==> src/rtl/sprite_row_fetcher.sv <==
// Fetches each sprite's glyph row from the shared glyph ROM during horizontal blanking.
// The rows go into a shadow buffer, and the line-start commit copies them to the active outputs.
module sprite_row_fetcher #(
  parameter int unsigned NUM_SPRITES = 4,
  parameter int unsigned FETCH_X     = 640,
  parameter int unsigned V_TOTAL     = 525,
  parameter int unsigned GLYPH_H     = 16
) (
  input  logic                     Clk,
  input  logic                     Reset,
  input  logic [9:0]               DrawX,
  input  logic [9:0]               DrawY,
  input  logic [NUM_SPRITES*10-1:0] spr_x,
  input  logic [NUM_SPRITES*10-1:0] spr_y,
  input  logic [NUM_SPRITES*7-1:0]  spr_code,
  input  logic [NUM_SPRITES-1:0]    spr_en,
  output logic [10:0]              rom_addr,
  input  logic [7:0]               rom_data,
  output logic [NUM_SPRITES*8-1:0]  row_bits,
  output logic [NUM_SPRITES-1:0]    row_hit,
  output logic                     fetch_busy,
  output logic                     overrun_err
);

  localparam int unsigned IdxW = (NUM_SPRITES > 1) ? $clog2(NUM_SPRITES) : 1;

  typedef enum logic [1:0] {StIdle, StFetch, StDrain, StDone} state_e;

  state_e                         state_q;
  logic [IdxW-1:0]                idx_q;
  logic [9:0]                     prev_x_q;
  logic [9:0]                     tgt_q;
  logic [NUM_SPRITES-1:0][9:0]    y_q;
  logic [NUM_SPRITES-1:0][6:0]    code_q;
  logic [NUM_SPRITES-1:0]         en_q;
  logic [NUM_SPRITES-1:0][7:0]    shadow_bits_q;
  logic [NUM_SPRITES-1:0]         shadow_hit_q;
  logic                           cap_vld_q;
  logic                           cap_hit_q;
  logic [IdxW-1:0]                cap_idx_q;

  logic        start_evt, commit_evt;
  logic [9:0]  y_sel;
  logic [10:0] tgt_w, y_w, y_end;
  logic        cur_hit;
  logic [3:0]  cur_row;

  // spr_x is consumed by the colour mapper, not by the fetcher.
  logic unused_spr_x;
  assign unused_spr_x = ^spr_x;

  assign start_evt  = (DrawX == 10'(FETCH_X)) && (prev_x_q != 10'(FETCH_X));
  assign commit_evt = (DrawX == 10'd0) && (prev_x_q != 10'd0);

  always_comb begin
    y_sel   = y_q[idx_q];
    tgt_w   = {1'b0, tgt_q};
    y_w     = {1'b0, y_sel};
    y_end   = y_w + 11'(GLYPH_H);
    cur_hit = en_q[idx_q] && (tgt_w >= y_w) && (tgt_w < y_end);
    cur_row = tgt_q[3:0] - y_sel[3:0];
    rom_addr = '0;
    if (state_q == StFetch && cur_hit) begin
      rom_addr = {code_q[idx_q], cur_row};
    end
  end

  assign fetch_busy = (state_q == StFetch) || (state_q == StDrain);

  always_ff @(posedge Clk) begin
    if (Reset) begin
      state_q       <= StIdle;
      idx_q         <= '0;
      prev_x_q      <= '0;
      tgt_q         <= '0;
      y_q           <= '0;
      code_q        <= '0;
      en_q          <= '0;
      shadow_bits_q <= '0;
      shadow_hit_q  <= '0;
      cap_vld_q     <= 1'b0;
      cap_hit_q     <= 1'b0;
      cap_idx_q     <= '0;
      row_bits      <= '0;
      row_hit       <= '0;
      overrun_err   <= 1'b0;
    end else begin
      prev_x_q <= DrawX;

      // rom_data answers the request issued one cycle earlier.
      if (cap_vld_q) begin
        shadow_bits_q[cap_idx_q] <= cap_hit_q ? rom_data : 8'h00;
        shadow_hit_q[cap_idx_q]  <= cap_hit_q;
      end
      cap_vld_q <= (state_q == StFetch);
      cap_idx_q <= idx_q;
      cap_hit_q <= cur_hit;

      if (start_evt) begin
        for (int i = 0; i < int'(NUM_SPRITES); i++) begin
          y_q[i]    <= spr_y[10*i +: 10];
          code_q[i] <= spr_code[7*i +: 7];
        end
        en_q    <= spr_en;
        tgt_q   <= (DrawY == 10'(V_TOTAL - 1)) ? 10'd0 : DrawY + 10'd1;
        idx_q   <= '0;
        state_q <= StFetch;
      end else if (commit_evt) begin
        cap_vld_q <= 1'b0;
        unique case (state_q)
          StDone: begin
            row_bits <= shadow_bits_q;
            row_hit  <= shadow_hit_q;
          end
          StFetch, StDrain: begin
            row_bits    <= '0;
            row_hit     <= '0;
            overrun_err <= 1'b1;
          end
          default: begin
            row_bits <= '0;
            row_hit  <= '0;
          end
        endcase
        state_q <= StIdle;
      end else begin
        unique case (state_q)
          StFetch: begin
            if (idx_q == IdxW'(NUM_SPRITES - 1)) state_q <= StDrain;
            else idx_q <= idx_q + 1'b1;
          end
          StDrain: state_q <= StDone;
          default: ;
        endcase
      end
    end
  end

endmodule

==> config.mk <==
export PLATFORM = ihp-sg13g2
export DESIGN_NAME = sprite_row_fetcher
export DESIGN_NICKNAME = d
export VERILOG_FILES = /design/src/rtl/sprite_row_fetcher.sv
export SDC_FILE = /design/constraint.sdc
export NUM_CORES = 1
export LEC_CHECK = 0
export BUFFER_PORTS_ARGS = -buffer_cell sg13g2_buf_4
export CORE_MARGIN = 20
export CORE_UTILIZATION = 55
export CTS_CLUSTER_DIAMETER = 80
export CTS_CLUSTER_SIZE = 5
export DETAILED_ROUTE_END_ITERATION = 6
export GPL_TIMING_DRIVEN = 0
export PLACE_DENSITY = 0.88
export SKIP_LAST_GASP = 1
export SYNTH_ARGS = -nofsm -noshare
export SYNTH_HDL_FRONTEND = slang
export SYNTH_SLANG_ARGS = --single-unit
==> constraint.sdc <==
create_clock -name Clk -period 1.95 [get_ports Clk]
set_clock_uncertainty 0.1 [all_clocks]
set_input_delay 0.0975 -clock Clk [delete_from_list [all_inputs] [get_ports Clk]]
set_output_delay 0.0975 -clock Clk [all_outputs]
set_load 0.01 [all_outputs]
==> results of run 1 <==
cell usage after synthesis (all sizes together):
cell type,n
nand2b,7
xor2,14
a221oi,2
nand3b,1
or2,2
and3,4
nor2b,15
mux4,19
nor4,7
a21oi,154
xnor2,9
a22oi,3
nor3,11
o21ai,18
dfrbpq,173
nand2,235
nand3,75
and4,12
inv,16
buf,70
tiehi,1
nand4,4
or3,2
and2,12
nor2,25
mux2,1
a21o,3
cells by family (layout without fill, tap and decap cells):
| logic type | count (synthesis) | after routing | share of synthesized area [%] |
|---|---|---|---|
| AO/OA/AOI/OAI | 180 | 180 | 10.8 |
| XOR/XNOR | 23 | 23 | 2.18 |
| buffers and inverters | 86 | 497 | 4.66 |
| flip-flops | 173 | 173 | 55.4 |
| multiplexers | 20 | 20 | 4.85 |
| other | 1 | 173 | 0.0474 |
| AND/OR/NAND/NOR | 412 | 412 | 22.1 |
metrics by stage:
stage | setup TNS (ns) | hold WS, ns | instance area, µm²
floorplan | 0 | 0.0788 | 16600
global route | -10.09 | 0.164 | 22900
CTS | -5.05 | 0.133 | 22800
global placement | -1.74 | 0.157 | 18700
detailed placement | -7.51 | 0.156 | 19200
finish | -9.12 | 0.175 | 22900
repair_timing:
item                       CTS  global route
setup endpoints to repair   12            76
pin swaps                    8             7
setup buffers               23             7
resized for setup           18            13
hold endpoints to repair   126             0
hold buffers               108             0
layout by cell type (no fill, tap or decap), types with 11 or more instances in the layout:
cell type and instances:
dfrbpq_1 171, a21oi_1 154, tiehi 173, nand2_1 235
and2_1 11, nand3_1 75, dlygate4sd3_1 108, nor2b_1 15
inv_1 29, buf_16 19, xor2_1 14, buf_1 142
nor2_1 25, buf_4 147, mux4_1 19, o21ai_1 18
buf_8 42
critical path: stages (launching register included):
cell and delay (ns):
dfrbpq_2 0.20, buf_16 0.08, buf_1 0.08, mux4_1 0.24
buf_2 0.16, nand3_1 0.18, xor2_1 0.17, o21ai_1 0.24
nor3_1 0.11, o21ai_1 0.19, buf_8 0.13, buf_1 0.08
and4_1 0.22, buf_8 0.10
flip-flops by register name, indices dropped and copies added (netlist names):
signal and flops:
prev_x_q 10, cap_vld_q 1, overrun_err 1, idx_q 2, shadow_bits_q 32, code_q 28, y_q 40, cap_idx_q 2
row_bits 32, en_q 4, cap_hit_q 1, state_q 2, shadow_hit_q 4, tgt_q 10, row_hit 4
power breakdown:
group | switching (mW) | internal, mW
logic | 0.199 | 0.236
clock network | 1.35 | 2.46
registers | 0.00448 | 4.81
total | 1.55 | 7.51
layer usage:
| layer | vias to the layer above | share of wire [%] |
|---|---|---|
| Metal5 | - | 0.74 |
| Metal4 | 64 | 18 |
| Metal3 | 1091 | 36 |
| Metal2 | 4685 | 45 |
| Metal1 | 4198 | - |
worst min-delay path by stage:
stage               startpoint  cells past startpoint  slack [ns]                endpoint
global placement      DrawX[4]                      2        0.16  prev_x_q[4]$_SDFF_PP0_
floorplan             DrawY[0]                      1        0.08   tgt_q[0]$_SDFFE_PP0P_
detailed placement    DrawX[4]                      2        0.16  prev_x_q[4]$_SDFF_PP0_
global route          DrawX[5]                      3        0.16  prev_x_q[5]$_SDFF_PP0_
finish                DrawX[8]                      3        0.18  prev_x_q[8]$_SDFF_PP0_
CTS                   DrawX[0]                      3        0.13  prev_x_q[0]$_SDFF_PP0_
cell type report:
cell class	instances	area [µm²]	share of cell area, %
Timing Repair Buffer	350	4750	20.7
Multi-Input combinational cell	635	6140	26.8
Tie cell	173	1260	5.48
Sequential cell	173	8480	37.0
Clock inverter	13	70.8	0.309
Clock buffer	49	1500	6.57
Inverter	16	87.1	0.380
Buffer	69	621	2.71
==> impl_metrics.toml, run 1 <==
[status]
status = "finished, violations left"
violations = "max-fanout violations, negative setup slack"

[yosys]
ys_types = 31
syn_area_per_cell_um2 = 17.1
yosysWarnings = 1
synth_top_area_share_pct = 55.4
yosys.area.top_type = "dfrbpq_1"
syn_inst = 895
ys_top_cells_by_area = "dfrbpq_1 (55%), nand2_1 (11%), a21oi_1 (9.1%)"
syn_area_um2 = 15300
seq_area_frac_synth_pct = 55.4
ys_ff_latch = 173

[min_path]
hp-class = "primary input to register"

[final_layout]
fin_nets = 1609
n_antenna_cell = 0
final_util_pct = 84.6
layoutNonFillerInstCount = 1478
drive_gt1_share_pct = 15.2
nFillCells = 750
area_growth_pct = 49.6

[timing]
fmax_mhz = 362
relSlewSlack_pct = 83.0
drv_fanout = 1
fin_ws_ns = -0.816
final_hold_viol_count = 0
rsz0062_at_grt = "yes"
period_needed_ns = 2.77
worstMarginPinSlew_ns = 0.425
slew_viol_final = 0
setup_viol = 23
min_period_over_period_pct = 142

[worst_setup_path]
endpoint = "rom_addr[1]"
end_kind = "primary output"
r2r-start = "idx_q[1]$_SDFFE_PP0P_"
cp-start-kind = "register"
r2r-end = "cap_hit_q$_SDFF_PP0_"
required_ns = 1.75
reg2reg_slack_ns = -0.35
path_class = "register to primary output"
crit_fanout = 8
r2r_cells = 13
critPathLaunch = "idx_q[0]$_SDFFE_PP0P_"
worstPathArrival_ns = 2.57

[drt]
dr.pass1.iters = 5
wl_metal4_mm = 10.2
wl_per_cell_um = 37.7
wl_metal2_mm = 24.9
drtIter0Drc = 1220
wl_metal3_mm = 20.2
drt-vias-per-instance = 6.79
drc = 0
num_vias = 10000
antenna_left = 0
wirelength_mm = 55.7

[global_route]
grt_use_metal3_pct = 19.7
grt_overflow = 0
grt_pass1_wl_mm = 72.4
use_metal4_pct = 3.90
grt_max_degree = 17
grt.total_usage_pct = 15.3
top_usage_layer = "Metal2"
grt_pass1_vias = 9333
antenna_found_initial = 0
metal2_usage_pct = 40.5

[placed_design]
gp_congestion = 0.540
io_buffer_count = 149
detailed_place_hpwl_mm = 28.4
placedCellCount = 1281
pre_cts_ws_ns = -0.734

[cts]
cts_num_sinks = 173
cts_buffers = 49
root_buffer = "buf_8"
path_clk_slew_ns = 0.03
cts_tree = "done"
htree_levels = 5
clk_latency_ns = 0.38
clk_path_buf_depth = 3

[die]
die_h_um = 207
core_region_area_um2 = 27100
io_pins = 191
tap_cells = 0
die_area_um2 = 42800
start_util_pct = 56.5
rows = 43
fp.dieW_um = 207

[power]
power_density_nw_per_um2 = 396
p_total_mw = 9.06
peakVddDrop_mv = 9.02
p_leak_nw = 500

[flow_run]
maxCapViolations = 0
Note: power is estimated with default switching activity, not from simulation.
==> inputs of run 2 (changes only) <==
Settings changed: RECOVER_POWER set to 100.
==> impl_metrics.toml, run 2 (synthesized netlist as in run 1, its figures left out) <==
[timing]
fmax_mhz = 363
period_needed_ns = 2.75
relSlewSlack_pct = 83.4
fin_ws_ns = -0.804
worstMarginPinSlew_ns = 0.416
final.setup.tns_ns = -8.90
rsz0062_at_grt = "yes"
drv_fanout = 1
slew_viol_final = 0
min_period_over_period_pct = 141
final_hold_viol_count = 0
whs_ns = 0.173
setup_viol = 22

[min_path]
hp-class = "primary input to register"
hold_start = "DrawX[8]"

[die]
io_pins = 191
core_region_area_um2 = 27100
rows = 43
tap_cells = 0
fp.dieW_um = 207
start_util_pct = 56.5
die_h_um = 207
die_area_um2 = 42800

[worst_setup_path]
worstPathArrival_ns = 2.56
slowest_delay_ns = 0.24
crit_fanout = 8
crit_chain = "buf_16 -> buf_1 -> mux4_1 -> buf_2 -> nand3_1 -> xor2_1 -> o21ai_1 -> nor3_1 -> o21ai_1 -> buf_8 -> buf_1 -> and4_1 -> buf_8"
endpoint = "rom_addr[1]"
slowest_stage = "mux4_1"
end_kind = "primary output"
required_ns = 1.75
reg2reg_slack_ns = -0.33
r2r-end = "cap_hit_q$_SDFF_PP0_"
worstSetupPathDepth = 13
r2r_cells = 13
r2r-start = "idx_q[1]$_SDFFE_PP0P_"
critPathLaunch = "idx_q[0]$_SDFFE_PP0P_"
critPathBufInv = 6
cp-start-kind = "register"
path_class = "register to primary output"
crit_family = "buffers and inverters"

[global_route]
grt.total_usage_pct = 15.3
grt_max_degree = 17
grt_pass1_wl_mm = 72.4
grt_overflow = 0
grt_pass1_vias = 9333
antenna_found_initial = 0

[power]
power_density_nw_per_um2 = 398
p_total_mw = 9.05
peakVddDrop_mv = 9.01
p_leak_nw = 501

[final_layout]
reg_top3 = "y_q x40, row_bits x32, shadow_bits_q x32"
layoutNonFillerInstCount = 1478
n_antenna_cell = 0
final_cell_mix = "nand2_1 (235), tiehi (173), dfrbpq_1 (171), buf_1 (165), a21oi_1 (154)"
top_register = "y_q"
drive_gt1_share_pct = 12.6
largest_reg_flops = 40
area_growth_pct = 48.5
fin_nets = 1609
nFillCells = 768
layout_commonest_cell = "nand2_1"

[drt]
drc = 0
top_layer_used = "Metal5"
wl_per_cell_um = 37.7
drtIter0Drc = 1227
wl_metal4_mm = 10.7
wirelength_mm = 55.7
wl_metal3_mm = 20.2
antenna_left = 0
num_vias = 10100
wl_metal2_mm = 24.4
dr.pass1.iters = 5
drt-vias-per-instance = 6.83

[cts]
cts_buffers = 49
path_clk_slew_ns = 0.03
clk_path_buf_depth = 3
htree_levels = 5
cts_num_sinks = 173
clk_latency_ns = 0.38
root_buffer = "buf_8"
cts_tree = "done"

[placed_design]
detailed_place_hpwl_mm = 28.4
io_buffer_count = 149
placedCellCount = 1281
gp_congestion = 0.540

[status]
status = "finished, violations left"
violations = "max-fanout violations, negative setup slack"

[flow_run]
maxCapViolations = 0
## run 2: cell count changes in the layout (fill, tap and decap cells not counted)
| cell | change |
|---|---|
| and2_1 | +1 |
| and2_2 | -1 |
| buf_1 | +23 |
| buf_4 | -38 |
| dlygate4sd2_1 | +15 |
## run 2: worst min path at each step
stage                     cells after the start  slack (ns)                     end
final                                         3        0.17  prev_x_q[8]$_SDFF_PP0_
after global routing                          3        0.16  prev_x_q[5]$_SDFF_PP0_
after CTS                                     3        0.13  prev_x_q[0]$_SDFF_PP0_
after detailed placement                      2        0.16  prev_x_q[4]$_SDFF_PP0_
after global placement                        2        0.16  prev_x_q[4]$_SDFF_PP0_
after floorplan                               1        0.08   tgt_q[0]$_SDFFE_PP0P_
## run 2: through the flow
stage | setup slack (ns) | area [µm²] | util [%]
floorplan | 0.224 | 16600 | -
global placement | -0.203 | 18700 | 69.1
detailed placement | -0.734 | 19200 | 70.9
CTS | -0.483 | 22800 | 84.2
global route | -0.847 | 22700 | 84.0
finish | -0.804 | 22700 | 84.0
## run 2: area by class of cell
type,instances,area [µm²],area share (%)
Buffer,69,621,2.73
Multi-Input combinational cell,635,6130,27.0
Tie cell,173,1260,5.52
Inverter,16,87.1,0.383
Clock inverter,13,70.8,0.311
Sequential cell,173,8480,37.3
Timing Repair Buffer,350,4580,20.1
Clock buffer,49,1500,6.62
## run 2: tightest hold or removal path, delay by kind of cell
kind                   cells  cell delay [ns]
buffers and inverters      2             0.44
and+or+nand+nor            1             0.07
## run 2: layer usage
layer | GRT usage [%] | up-vias
Metal5 | 0 | -
Metal4 | 3.90 | 104
Metal3 | 19.7 | 1198
Metal2 | 40.5 | 4601
Metal1 | - | 4196
## run 2: where the power goes
group / switching (mW) / internal, mW / total (mW)
sequential: 0.00445 / 4.81 / 4.82
combinational: 0.198 / 0.236 / 0.434
clock: 1.34 / 2.46 / 3.80
## run 2: what timing repair did
action                     in CTS  in global routing
gates resized for setup        18                 13
setup endpoints to repair      12                 76
setup buffers                  23                  7
hold endpoints to repair      126                  0
pin swaps                       8                  7
hold buffers                  108                  0
==> inputs of run 3 (changes only) <==
Settings changed: BUFFER_PORTS_ARGS -buffer_cell sg13g2_buf_4 to not set, CORE_UTILIZATION 55 to 62, CTS_CLUSTER_DIAMETER 80 to 100, DONT_BUFFER_PORTS set to 1.
==> impl_metrics.toml, run 3 (synthesized netlist as in run 1, its figures left out) <==
[drt]
wl_per_cell_um = 41.5
wl_metal3_mm = 19.3
wl_metal4_mm = 12.5
wl_metal2_mm = 23.1
antenna_left = 0
drc = 0
num_vias = 9872
dr.pass1.iters = 5
drtIter0Drc = 1538
drt-vias-per-instance = 7.40
wirelength_mm = 55.4

[status]
status = "finished, violations left"
violations = "max-fanout violations, negative setup slack"

[final_layout]
layoutNonFillerInstCount = 1334
reg_top3 = "y_q x40, row_bits x32, shadow_bits_q x32"
n_antenna_cell = 0
area_growth_pct = 36.1
fin_nets = 1465
drive_gt1_share_pct = 7.05
top_register = "y_q"
layout_commonest_cell = "nand2_1"
largest_reg_flops = 40
fin_area_um2 = 20800
final_cell_mix = "nand2_1 (235), tiehi (173), dfrbpq_1 (172), a21oi_1 (154), buf_1 (136)"
final_util_pct = 87.8

[timing]
drv_fanout = 1
whs_ns = 0.0849
period_needed_ns = 2.68
relSlewSlack_pct = 81.9
min_period_over_period_pct = 137
final_hold_viol_count = 0
fmax_mhz = 374
slew_viol_final = 0
fin_ws_ns = -0.726
rsz0062_at_grt = "yes"
worstMarginPinSlew_ns = 0.453
final.setup.tns_ns = -8.06
setup_viol = 20

[die]
tap_cells = 0
rows = 40
die_area_um2 = 38900
io_pins = 191
die_h_um = 197
core_region_area_um2 = 23700
fp.dieW_um = 197
start_util_pct = 64.5

[global_route]
grt_overflow = 0
grt_pass1_wl_mm = 71.9
grt.total_usage_pct = 16.6
antenna_found_initial = 0
grt_max_degree = 17
grt_pass1_vias = 8956

[placed_design]
detailed_place_hpwl_mm = 27.4
pre_cts_ws_ns = -0.655
io_buffer_count = 0
dpl_cell_area_um2 = 17000
gp_congestion = 0.551
placedCellCount = 1133

[cts]
htree_levels = 5
clk_path_buf_depth = 3
cts_num_sinks = 173
clk_latency_ns = 0.38
path_clk_slew_ns = 0.03
root_buffer = "buf_8"
cts_buffers = 49
cts_tree = "done"

[min_path]
hp-class = "primary input to register"

[power]
peakVddDrop_mv = 8.56
p_total_mw = 8.92
p_leak_nw = 388
power_density_nw_per_um2 = 428

[worst_setup_path]
worstPathArrival_ns = 2.48
path_class = "register to primary output"
cp-start-kind = "register"
required_ns = 1.75
crit_fanout = 5
end_kind = "primary output"

[flow_run]
maxCapViolations = 0
==> run 3: area by class of cell <==
type | count | area (µm²)
multi-input combinational | 635 | 6150
timing repair buffer | 206 | 2670
clock inverter | 13 | 70.8
sequential | 173 | 8480
tie | 173 | 1260
buffer | 69 | 621
clock buffer | 49 | 1500
inverter | 16 | 87.1
fill | 565 | 2890
==> run 3: report_power, final <==
| group | total (mW) | switching (mW) | internal, mW |
|---|---|---|---|
| logic | 0.322 | 0.172 | 0.150 |
| registers | 4.82 | 0.00404 | 4.81 |
| clock network | 3.78 | 1.32 | 2.46 |
| total | 8.92 | 1.50 | 7.42 |
==> run 3: worst paths after layout <==
check / startpoint / end / slack [ns] / cells past startpoint
worst max-delay path: idx_q[0]$_SDFFE_PP0P_ / rom_addr[1] / -0.73 / 11
worst min-delay path: DrawX[4] / prev_x_q[4]$_SDFF_PP0_ / 0.08 / 2
worst max register to register: idx_q[0]$_SDFFE_PP0P_ / cap_hit_q$_SDFF_PP0_ / -0.34 / 11
worst min register to register: shadow_bits_q[6]$_SDFFE_PP0P_ / shadow_bits_q[6]$_SDFFE_PP0P_ / 0.20 / 2
==> run 3: layer usage <==
metal   part of all wire [%]  up-vias  global-route usage (%)
Metal1                     -     3915                       -
Metal3                    35     1337                    21.1
Metal2                    42     4517                    43.6
Metal5                  0.96        -                       0
Metal4                    23      103                    4.86
==> run 3: worst max-delay path: stages, from the launching register on <==
cell and delay, ns:
dfrbpq_2 0.21, buf_16 0.09, buf_1 0.11, mux4_1 0.32, a21o_1 0.17, a221oi_1 0.24
or3_1 0.18, a221oi_1 0.09, o21ai_1 0.22, buf_2 0.16, buf_2 0.11, and4_2 0.20
==> run 3: repair_timing <==
action,CTS,global route
gates cloned,0,0
hold endpoints to repair,130,0
setup endpoints to repair,12,97
resized for setup,25,23
pin swaps,17,19
hold buffers,109,0
setup buffers,17,16
